**src/rtl/symbol_deserializer.sv**
```systemverilog
// symbol_deserializer
// Recovers 8-bit words from a UART-like serial stream (start 0, eight data
// bits MSB first, stop 1) whose bit period is a programmable number of clk
// cycles. Good words are classified against three known patterns and counted.
module symbol_deserializer #(
    parameter int unsigned CYC_W          = 24,
    parameter logic [7:0]  PAT0           = 8'hCC,
    parameter logic [7:0]  PAT1           = 8'hAA,
    parameter logic [7:0]  PAT2           = 8'h33,
    // Reset value of the good-frame counter; leave at 0 for normal use.
    parameter logic [15:0] FRAME_CNT_INIT = 16'h0000
) (
    input  logic             clk,
    input  logic             rst,
    input  logic             d_in,
    input  logic [CYC_W-1:0] symbol_clk_cycles,
    output logic [7:0]       data_out,
    output logic             data_valid,
    output logic [1:0]       ch_id,
    output logic             frame_err,
    output logic [15:0]      frame_cnt
);

    typedef enum logic [1:0] {
        IDLE  = 2'd0,
        START = 2'd1,
        DATA  = 2'd2,
        STOP  = 2'd3
    } state_t;

    localparam logic [CYC_W-1:0] N_MIN = CYC_W'(2);
    localparam logic [CYC_W-1:0] ONE   = CYC_W'(1);

    state_t state;
    state_t state_next;

    // Synchronizer stages; s is the only view of the line used by the FSM.
    logic sync1;
    logic s;
    logic s_prev;

    logic [CYC_W-1:0] n_eff;
    logic [CYC_W-1:0] half;
    logic [CYC_W-1:0] cnt;
    logic [CYC_W-1:0] target;
    logic [2:0]       bit_idx;
    logic [7:0]       shreg;

    logic fall;
    logic tick;
    logic start_det;
    logic start_ok;
    logic bit_take;
    logic stop_good;
    logic stop_bad;

    // A period below two cycles would put the mid-bit sample on the edge.
    function automatic logic [CYC_W-1:0] clamp_period(input logic [CYC_W-1:0] n);
        return (n < N_MIN) ? N_MIN : n;
    endfunction

    function automatic logic [1:0] classify(input logic [7:0] w);
        if (w == PAT0) return 2'd0;
        if (w == PAT1) return 2'd1;
        if (w == PAT2) return 2'd2;
        return 2'd3;
    endfunction

    assign fall   = s_prev & ~s;
    assign half   = n_eff >> 1;
    // START waits half a period to land mid-bit; later bits are one period apart.
    assign target = (state == START) ? half : n_eff;
    assign tick   = (cnt == target);

    // Two-flop synchronizer plus the previous-sample flop for edge detection.
    always_ff @(posedge clk or posedge rst) begin
        if (rst) begin
            sync1  <= 1'b1;
            s      <= 1'b1;
            s_prev <= 1'b1;
        end else begin
            sync1  <= d_in;
            s      <= sync1;
            s_prev <= s;
        end
    end

    // FSM state register.
    always_ff @(posedge clk or posedge rst) begin
        if (rst) begin
            state <= IDLE;
        end else begin
            state <= state_next;
        end
    end

    // Next-state logic and per-cycle sampling strobes.
    always_comb begin
        state_next = state;
        start_det  = 1'b0;
        start_ok   = 1'b0;
        bit_take   = 1'b0;
        stop_good  = 1'b0;
        stop_bad   = 1'b0;
        case (state)
            IDLE: begin
                if (fall) begin
                    start_det  = 1'b1;
                    state_next = START;
                end
            end
            START: begin
                if (tick) begin
                    if (s) begin
                        // Line went back high: glitch, not a start bit.
                        state_next = IDLE;
                    end else begin
                        start_ok   = 1'b1;
                        state_next = DATA;
                    end
                end
            end
            DATA: begin
                if (tick) begin
                    bit_take = 1'b1;
                    if (bit_idx == 3'd7) begin
                        state_next = STOP;
                    end
                end
            end
            STOP: begin
                if (tick) begin
                    stop_good  = s;
                    stop_bad   = ~s;
                    state_next = IDLE;
                end
            end
            default: state_next = IDLE;
        endcase
    end

    // Symbol-period counter; the period is frozen at start detection.
    always_ff @(posedge clk or posedge rst) begin
        if (rst) begin
            cnt   <= '0;
            n_eff <= N_MIN;
        end else if (start_det) begin
            cnt   <= ONE;
            n_eff <= clamp_period(symbol_clk_cycles);
        end else if (state != IDLE) begin
            cnt <= tick ? ONE : cnt + ONE;
        end else begin
            cnt <= '0;
        end
    end

    // Data-bit shifter, MSB arrives first.
    always_ff @(posedge clk or posedge rst) begin
        if (rst) begin
            bit_idx <= 3'd0;
            shreg   <= 8'h00;
        end else if (start_ok) begin
            bit_idx <= 3'd0;
        end else if (bit_take) begin
            bit_idx <= bit_idx + 3'd1;
            shreg   <= {shreg[6:0], s};
        end
    end

    // Result registers: publish a good word or flag a framing error.
    always_ff @(posedge clk or posedge rst) begin
        if (rst) begin
            data_out   <= 8'h00;
            ch_id      <= 2'd3;
            data_valid <= 1'b0;
            frame_err  <= 1'b0;
            frame_cnt  <= FRAME_CNT_INIT;
        end else begin
            data_valid <= stop_good;
            frame_err  <= stop_bad;
            if (stop_good) begin
                data_out  <= shreg;
                ch_id     <= classify(shreg);
                frame_cnt <= frame_cnt + 16'd1;
            end
        end
    end

endmodule

```
**config.mk**
```make
export PLATFORM = asap7
export DESIGN_NAME = symbol_deserializer
export DESIGN_NICKNAME = d
export VERILOG_FILES = /design/src/rtl/symbol_deserializer.sv
export SDC_FILE = /design/constraint.sdc
export NUM_CORES = 1
export LEC_CHECK = 0
export BUFFER_PORTS_ARGS = -buffer_cell BUFx2_ASAP7_75t_R
export CAP_MARGIN = 5
export CELL_PAD_IN_SITES_DETAIL_PLACEMENT = 0
export CELL_PAD_IN_SITES_GLOBAL_PLACEMENT = 1
export CORE_MARGIN = 1
export CORE_UTILIZATION = 52
export CORNER = TC
export DETAILED_ROUTE_END_ITERATION = 8
export GPL_TIMING_DRIVEN = 0
export PLACE_DENSITY_LB_ADDON = 0.1
export SYNTH_ARGS = -nofsm -noshare
export SYNTH_HDL_FRONTEND = slang
export SYNTH_SLANG_ARGS = --single-unit
```
**constraint.sdc**
```tcl
# times in ps, capacitances in fF
create_clock -name clk -period 1395 [get_ports clk]
set_input_delay 279 -clock clk [delete_from_list [all_inputs] [get_ports clk]]
set_output_delay 279 -clock clk [all_outputs]
set_load 1 [all_outputs]
```
==> run_results.csv, run 1 <==
group,metric,value,unit
synth,synth-seq-cells,92,
grt,grt_pass1_wl,2217,µm
drt,drt-total-wl,1337,µm
critical_path,cp.arrival,559,ps
layout,syn_to_final_growth,17.34,%
synth,async_flop_share,100.0,%
floorplan,initial_core_util,53.27,%
drt,vias,5084,
floorplan,die_h,13.86,µm
drt,drt_iter0_drc,73,
synth,yosys-top-cells-area,"DFFASRHQNx1 (48%), OA21x2 (7.0%), NAND2x1 (6.5%)",
sta,maxSlewHeadroom,78.23,%
grt,track_usage,8.793,%
synth,synth_top_area_cell,"DFFASRHQNx1",
synth,synthCells,508,
place,postPlaceCellArea,84.35,µm²
sta,timing.final.crit_share,36.57,%
hold_path,hold_path.class,"reg2reg",
layout,drive_above_1_share,31.64,%
sta,tns,0,ps
grt,gr-usage-m2,19.90,%
grt,grt_use_m4,2.421,%
place,post-dp-hpwl,1043,µm
clocking,cts_resized,0,
critical_path,cp_data_required_time,1444,ps
sta,drv_slew,0,
layout,final_cell_mix,"DFFASRHQNx1 (92), TIEHIx1 (92), BUFx2 (78)",
floorplan,die_x,13.86,µm
clocking,cts_hold_buf,0,
drt,viasPerCell,6.725,
sta,rsz0062_at_grt,"false",
place,place.gp.congestion,0.5904,
grt,grt_max_degree,43,
clocking,cts-root-buf,"BUFx4",
layout,multi_input_area,33.30,µm²
sta,timing.final.ws_setup,884.9,ps
outcome,status,"complete, no violations",
synth,seq_area_frac_synth,47.69,%
synth,syn-mean-instance-area,0.1440,µm²
critical_path,startpoint_type,"register",
pwr,p_per_area,2448,nW/µm²
critical_path,worst_setup_path_end_kind,"register",
clocking,cts_tree,"done",
synth,synth_cell_types,31,
sta,skew,4.827,ps
sta,fmax,1960,MHz
place,pre_cts_ws,895.3,ps
clocking,clock_sinks,92,
floorplan,rows,43,
synth,synthDominantCellAreaShare,47.69,%
pwr,finalPower,210.1,µW
drt,ant_nets,0,
drt,firstDrtPassIters,3,
clocking,cts_setup_buffers,0,
grt,busiest_layer,"M2",
synth,ys.flop_type,"DFFASRHQNx1",
grt,grt_pass1_vias,4711,
floorplan,fp.dieArea,192.1,µm²
sta,tightest_slew,69.68,ps
clocking,clock_path_buffers,2,
grt,overflow,0,
synth,syn_area,73.13,µm²
floorplan,ios,55,
sta,finalHoldViolCount,0,
layout,fin_area,85.82,µm²
synth,synth_warnings,1,
pwr,p_leak,0.06262,µW
layout,antenna_cells,0,
layout,nNetsFinal,693,
layout,seqCellArea,34.88,µm²
flow_run,max-cap-violations,0,
critical_path,criticalPathCategory,"reg2reg",
grt,grtUsagem3,18.28,%
drt,wl_per_cell,1.769,µm
place,port-buffer-count,54,
layout,n_fill_cell,766,
drt,drcViolationCount,0,
floorplan,placeableCoreArea,137.3,µm²
clocking,numCtsBuffers,9,
sta,setup_viol,0,
clocking,insertion_delay,66,ps
clocking,clkTransAtPathRegs,28,ps
sta,min_period,510.1,ps
critical_path,critPathMaxFanout,8,
pwr,vdd_drop_max,1.052,mV
clocking,h-tree-depth,3,
## final timing paths
| check | start | depth (start not counted) | to | slack, ps |
|---|---|---|---|---|
| worst max-delay path | cnt[1]$_DFF_PP0_ | 11 | cnt[23]$_DFF_PP0_ | 885 |
| worst min-delay path | sync1$_DFF_PP1_ | 1 | s$_DFF_PP1_ | 47 |
| worst max register to register | cnt[1]$_DFF_PP0_ | 11 | cnt[23]$_DFF_PP0_ | 885 |
| worst min register to register | sync1$_DFF_PP1_ | 1 | s$_DFF_PP1_ | 47 |
| max in group asynchronous | rst | 3 | n_eff[1]$_DFFE_PP1P_ | 1073 |
| min in group asynchronous | rst | 2 | frame_cnt[4]$_DFFE_PP0P_ | 223 |
## logic make-up (layout without fill, tap and decap cells)
| logic type | Yosys count | in the layout | synth area share, % |
|---|---|---|---|
| other | 1 | 92 | 0.05981 |
| AOI/OAI and AO/OA | 109 | 109 | 16.43 |
| buffers and inverters | 92 | 163 | 6.719 |
| and+or+nand+nor | 188 | 188 | 23.41 |
| xor gates and xnor gates | 26 | 26 | 5.702 |
| DFF | 92 | 92 | 47.69 |
## power by group
group | leakage, µW | switching, µW | internal, µW
Sequential | 0.0144 | 13.0 | 71.1
Clock | 0.00171 | 25.6 | 16.0
Combinational | 0.0465 | 38.1 | 46.3
Total | 0.0626 | 76.7 | 133
## layer usage
layer | share of wire (%) | routed length (µm) | up-vias
M6 | 0 | 0 | 0
M5 | 1.8 | 24 | 0
M3 | 50 | 672 | 269
M1 | - | - | 1929
M2 | 41 | 544 | 2860
M4 | 7.2 | 96 | 26
M7 | 0 | 0 | -
## sequential cells by signal (all words and copies together), names as in the netlist, 2 cells and up
| name | cells |
|---|---|
| n_eff | 24 |
| state | 2 |
| frame_cnt | 16 |
| data_out | 8 |
| ch_id | 2 |
| shreg | 8 |
| bit_idx | 3 |
| cnt | 24 |
## final cells by class
cell class | instances | area share [%]
clock buffers | 11 | 1.359
tie cells | 92 | 4.689
plain buffers | 26 | 2.362
inverters | 66 | 3.398
multi-input cells | 323 | 38.80
repair buffers | 56 | 5.471
clock inverters | 4 | 0.3568
flip-flops and latches | 92 | 40.64
well taps | 86 | 2.922
## metrics by stage
stage          util, %  std cells  hold WS (ps)
2_1_floorplan        -        599         46.63
3_3_place_gp     60.86        739         47.31
4_1_cts          62.50        756         47.57
5_1_grt          62.50        756         49.14
3_5_place_dp     61.43        741         48.69
6_report         62.50        756         46.92
## cell usage after synthesis (all sizes together) (2+ instances only)
master     instances
INV               66
AO21              17
AND3              32
AO32               3
NAND2             54
AOI22              6
OAI21             17
OR2               15
OR5                4
XNOR2             20
OA21              50
OA211              4
AOI21              4
AND5               4
AO22               4
AND2              15
OR4               19
NOR2               7
XOR2               6
BUF               26
OR3               31
AND4               6
DFFASRHQN         92
OA22               2
## worst max-delay path, cell delays in order, from the launching register on
cell and delay (ps):
DFFASRHQNx1 86, OR4x1 45, BUFx3 26, OR4x1 54, OR4x1 54, OR3x1 41
OR2x2 28, BUFx4f 22, OR3x1 42, OR3x1 38, XOR2x2 35, AND2x2 19
Note: power is estimated with default switching activity, not from simulation.
==> run 2: changes to the inputs <==
- CORE_UTILIZATION: 52 -> 44
- clock period: 1395 -> 463 ps (I/O delays scaled with it)
==> run 2 against run 1 <==
- wire length up 5.8%
- fmax is 13% higher
- final area rose by 1.9%
- worst hold slack lost 25 ps
- total power grew to 3.1 times the previous value
- sequential share of layout area decreased by 0.75 points
- largest cell class unchanged
- flip-flop and latch count unchanged
- global-route usage is 0.66 points lower
- first-iteration DRC count is 140% higher
- die area rose by 15%
- sequential power rose to 3.0 times the previous value
- clock power grew to 3.3 times the previous value
==> run_results.csv, run 2 (synthesized netlist as in run 1, its figures left out) <==
group,metric,value,unit
grt,grt_pass1_wl,2340,µm
layout,seqCellArea,34.88,µm²
drt,wl_per_cell,1.826,µm
drt,viasPerCell,6.484,
clocking,h-tree-depth,3,
critical_path,cp.arrival,500,ps
critical_path,cp_slowest_cell,"DFFASRHQNx1",
hold_path,hold_path.class,"in2reg",
layout,nNetsFinal,703,
sta,setup_viol,0,
floorplan,ios,55,
floorplan,fp.dieArea,221.8,µm²
layout,top_regs,"cnt: 24 flops, n_eff: 24 flops, frame_cnt: 16 flops",
layout,fin_area,87.44,µm²
sta,min_period,450.1,ps
drt,drt_iter0_drc,176,
layout,syn_to_final_growth,19.56,%
critical_path,cp_top_family,"simple AND/OR/NAND/NOR gates",
floorplan,die_h,14.89,µm
grt,track_usage,8.136,%
critical_path,reg2reg_setup_slack,13,ps
clocking,clock_sinks,92,
critical_path,crit_cells,12,
clocking,clock_path_buffers,2,
floorplan,die_x,14.89,µm
sta,timing.final.crit_share,97.21,%
critical_path,reg2reg_from,"state[1]$_DFFE_PP0P_",
pwr,p_per_area,7554,nW/µm²
hold_path,hold_depth,1,
critical_path,worstSetupStartpoint,"state[1]$_DFFE_PP0P_",
drt,drt-total-wl,1415,µm
critical_path,crit_top_cell,"BUFx3",
grt,grt_pass1_vias,4852,
critical_path,cp_data_required_time,513,ps
floorplan,placeableCoreArea,163.1,µm²
critical_path,worst-r2r-cell-count,12,
critical_path,startpoint_type,"register",
sta,finalHoldViolCount,0,
floorplan,initial_core_util,44.84,%
clocking,insertion_delay,67,ps
sta,drv_slew,0,
pwr,p_leak,0.06522,µW
drt,firstDrtPassIters,3,
layout,final_cell_mix,"DFFASRHQNx1 (92), TIEHIx1 (92), BUFx2 (73)",
critical_path,criticalPathCategory,"reg2reg",
grt,grt_max_degree,44,
place,post-dp-hpwl,1075,µm
grt,overflow,0,
pwr,vdd_drop_max,2.154,mV
sta,maxSlewHeadroom,76.77,%
layout,multi_input_area,33.43,µm²
layout,drive_above_1_share,33.19,%
layout,n_fill_cell,941,
critical_path,worstPathCellList,"BUFx2 > INVx2 > BUFx3 > OA21x2 > OAI21x1 > AND5x1 > AND4x1 > AND4x2 > NAND3x1 > BUFx3 > OR3x1 > XNOR2x2",
clocking,numCtsBuffers,9,
flow_run,max-cap-violations,0,
drt,wl_m2,555,µm
floorplan,rows,47,
sta,hold_slack,22.10,ps
layout,utilization,53.61,%
place,postPlaceCellArea,84.61,µm²
sta,skew,4.729,ps
critical_path,cp_slowest_stage_delay,58,ps
drt,wl_m3,723,µm
critical_path,worst_setup_path_end_kind,"register",
outcome,status,"complete, no violations",
drt,wl_m4,96,µm
place,place.gp.congestion,0.5841,
clocking,cts-root-buf,"BUFx4",
place,port-buffer-count,54,
sta,rsz0062_at_grt,"false",
drt,drcViolationCount,0,
critical_path,critPathMaxFanout,10,
drt,ant_nets,0,
drt,vias,5025,
critical_path,crit_buf_inv,4,
layout,antenna_cells,0,
sta,tightest_slew,74.33,ps
clocking,clkTransAtPathRegs,29,ps
clocking,cts_tree,"done",
sta,fmax,2222,MHz
hold_path,hp-start,"d_in",
-- run 2: cell count changes in the layout (fill, tap and decap cells not counted), sizes merged --
cell | before | now
INV | 70 | 72
BUF | 93 | 102
-- run 2: through the flow --
step           setup WS, ps  TNS, ps  total power (µW)  std cells
2_1_floorplan        -8.467   -8.467             476.0        599
3_3_place_gp         -106.7   -724.0             508.5        747
3_5_place_dp         -40.61   -122.3             511.3        749
4_1_cts              0.3409        0             652.5        771
5_1_grt              0.3950        0             687.4        775
6_report              12.90        0             660.5        775
-- run 2: routing by layer --
| layer | vias to the layer above | part of all wire [%] | global-route usage [%] |
|---|---|---|---|
| M7 | - | 0 | 0 |
| M6 | 0 | 0 | 0 |
| M5 | 0 | 2.9 | 2.733 |
| M4 | 34 | 6.8 | 2.203 |
| M3 | 208 | 51 | 16.77 |
| M2 | 2833 | 39 | 17.99 |
| M1 | 1950 | - | - |
-- run 2: cell type report --
class | count | share of cell area, %
tap | 94 | 3.135
inverter | 66 | 3.352
clock inverter | 6 | 0.6503
buffer | 25 | 2.385
multi-input combinational | 323 | 38.24
timing repair buffer | 67 | 6.470
sequential | 92 | 39.89
clock buffer | 10 | 1.284
tie | 92 | 4.602
-- run 2: what timing repair did --
item / 4_1_cts / 5_1_grt
gates cloned: 0 / 0
setup buffers: 6 / 5
resized for setup: 3 / 5
endpoints found under the setup margin: 18 / 16
hold endpoints to repair: 0 / 0
pin swaps: 4 / 4
hold buffers: 0 / 0
-- run 2: path summary, 6_finish.rpt --
kind,to
max,frame_cnt[5]$_DFFE_PP0P_
min,sync1$_DFF_PP1_
max reg2reg,frame_cnt[5]$_DFFE_PP0P_
min reg2reg,s$_DFF_PP1_
max in group asynchronous,n_eff[1]$_DFFE_PP1P_
min in group asynchronous,frame_cnt[7]$_DFFE_PP0P_
-- run 2: power by group --
part	switching, µW	internal [µW]
clock network	86.8	51.5
logic	121	152
registers	35.6	214
total	243	417
==> run 3: changes to the inputs <==
- CORE_UTILIZATION: 44 -> 48
- HOLD_SLACK_MARGIN: unset -> 5.0
- clock period: 463 -> 450 ps (I/O delays scaled with it)
==> run 3 against run 2 <==
- sequential share of layout area fell by 0.14 points
- wire length is 0.64% higher
- worst setup slack got worse by 1.3 ps
- clock skew fell by 0.13 ps
- fmax up 2.7%
- non-clock buffer count rose by 1
- register-to-register slack barely moved
- flip-flop and latch count stayed put
- count of clock-buffer cells in the layout is 3 higher
- final area up 0.35%
==> run_results.csv, run 3 (synthesized netlist as in run 1, its figures left out) <==
group,metric,value,unit
clocking,numCtsBuffers,9,
sta,skew,4.604,ps
sta,finalHoldViolCount,0,
clocking,cts-root-buf,"BUFx4",
clocking,cts_hold_buf,0,
hold_path,hp-start,"d_in",
clocking,clkTransAtPathRegs,29,ps
clocking,insertion_delay,66,ps
place,pre_cts_ws,-52.55,ps
critical_path,worst-r2r-cell-count,10,
critical_path,reg2reg_setup_slack,12,ps
layout,drive_above_1_share,33.28,%
sta,maxSlewHeadroom,77.98,%
sta,tightest_slew,70.48,ps
pwr,vdd_drop_max,2.413,mV
outcome,status,"complete, no violations",
sta,rsz0062_at_grt,"false",
critical_path,worstPathCellList,"OR4x1 > OR4x1 > OR4x1 > OR3x1 > OR2x2 > BUFx6f > OR3x1 > OR3x1 > XOR2x2 > AND2x2",
critical_path,criticalPathCategory,"reg2reg",
critical_path,cp_slowest_stage_delay,75,ps
layout,nNetsFinal,704,
sta,setup_viol,0,
critical_path,cp.arrival,488,ps
critical_path,worstReg2RegEnd,"cnt[23]$_DFF_PP0_",
floorplan,initial_core_util,48.89,%
drt,vias,5028,
layout,syn_to_final_growth,19.98,%
grt,track_usage,8.681,%
grt,gr-usage-m2,19.38,%
pwr,p_per_area,7960,nW/µm²
drt,wl_per_cell,1.845,µm
drt,drt-total-wl,1424,µm
critical_path,startpoint_type,"register",
floorplan,ios,55,
place,place.gp.congestion,0.5745,
critical_path,critPathMaxFanout,7,
clocking,clock_sinks,92,
layout,seqCellArea,34.88,µm²
critical_path,reg2reg_from,"cnt[6]$_DFF_PP0_",
grt,grt_pass1_wl,2310,µm
sta,timing.final.ws_setup,11.59,ps
sta,timing.final.crit_share,97.42,%
clocking,h-tree-depth,3,
floorplan,placeableCoreArea,149.6,µm²
sta,hold_slack,21.14,ps
sta,min_period,438.4,ps
sta,drv_slew,0,
drt,drcViolationCount,0,
pwr,p_leak,0.06597,µW
flow_run,max-cap-violations,0,
floorplan,die_h,14.34,µm
drt,ant_nets,0,
hold_path,hold_path.class,"in2reg",
floorplan,fp.dieArea,205.7,µm²
grt,grt_max_degree,39,
grt,grtUsagem3,18.21,%
grt,grt_pass1_vias,4774,
grt,overflow,0,
hold_path,whs_endpoint,"sync1$_DFF_PP1_",
place,post-dp-hpwl,1071,µm
critical_path,cp_data_required_time,499,ps
layout,final_cell_mix,"DFFASRHQNx1 (92), TIEHIx1 (92), BUFx2 (69)",
hold_path,hold_depth,1,
sta,fmax,2281,MHz
drt,drt_iter0_drc,159,
drt,viasPerCell,6.513,
drt,firstDrtPassIters,3,
clocking,cts_tree,"done",
critical_path,cp_slowest_cell,"DFFASRHQNx1",
clocking,clock_path_buffers,2,
layout,n_fill_cell,824,
floorplan,die_x,14.34,µm
place,port-buffer-count,54,
critical_path,worst_setup_path_end_kind,"register",
grt,grt_use_m4,2.170,%
layout,antenna_cells,0,
grt,busiest_layer,"M2",
layout,top_regs,"cnt: 24 flops, n_eff: 24 flops, frame_cnt: 16 flops",
layout,multi_input_area,33.43,µm²
floorplan,rows,45,
[run 3: changes by cell type in the layout (fill, tap and decap cells not counted)]
cell,before,now
BUFx10,1,2
BUFx2,73,69
BUFx3,14,18
BUFx4f,0,3
BUFx6f,3,1
BUFx8,0,2
INVx2,1,0
INVx4,1,0
INVx5,1,0
[run 3: worst max-delay path by stage]
stage	from	end	slack, ps	depth (start not counted)
finish	cnt[6]$_DFF_PP0_	cnt[23]$_DFF_PP0_	12	10
global route	cnt[6]$_DFF_PP0_	cnt[23]$_DFF_PP0_	0.8	10
CTS	state[1]$_DFFE_PP0P_	frame_cnt[9]$_DFFE_PP0P_	1	12
detailed placement	cnt[1]$_DFF_PP0_	cnt[23]$_DFF_PP0_	-53	11
global placement	rst	sync1$_DFF_PP1_	-111	2
floorplan	cnt[1]$_DFF_PP0_	cnt[23]$_DFF_PP0_	-21	11
[run 3: what timing repair did]
item / 4_1_cts / 5_1_grt
endpoints found under the setup margin: 27 / 16
pin swaps: 4 / 3
resized for setup: 6 / 9
setup buffers: 11 / 2
[run 3: through the flow]
stage	utilization (%)	total power, µW	TNS [ps]	instance area [µm²]	instances
5_1_grt	58.66	723.1	0	87.74	772
3_3_place_gp	55.96	522.3	-973.2	83.70	743
6_report	58.66	698.4	0	87.74	772
2_1_floorplan	-	489.7	-21.47	77.14	599
3_5_place_dp	56.48	526.1	-356.7	84.49	745
4_1_cts	58.55	697.8	0	87.58	772
[run 3: power breakdown]
part           switching [µW]  internal [µW]
clock network            85.0           73.6
logic                     128            156
registers                35.1            220
[run 3: layer usage]
layer / up-vias / routed length [µm]
M3: 222 / 741
M5: 0 / 27
M2: 2827 / 556
M4: 27 / 99
M1: 1952 / -
M6: 0 / 0
M7: - / 0
[run 3: area by class of cell]
class                      count  share of cell area (%)
buffer                        24                   2.310
clock buffer                  13                   1.911
clock inverter                 3                  0.3490
inverter                      66                   3.357
multi-input combinational    323                   38.10
sequential                    92                   39.75
tap                           90                   2.991
tie                           92                   4.586
timing repair buffer          69                   6.647
[run 3: worst max-delay path, delay by kind of cell, from the launching register on]
| family | cells | cell delay (ps) |
|---|---|---|
| AND/OR/NAND/NOR | 8 | 290 |
| XOR/XNOR | 1 | 35 |
| buffers and inverters | 1 | 20 |
| flip-flops | 1 | 75 |
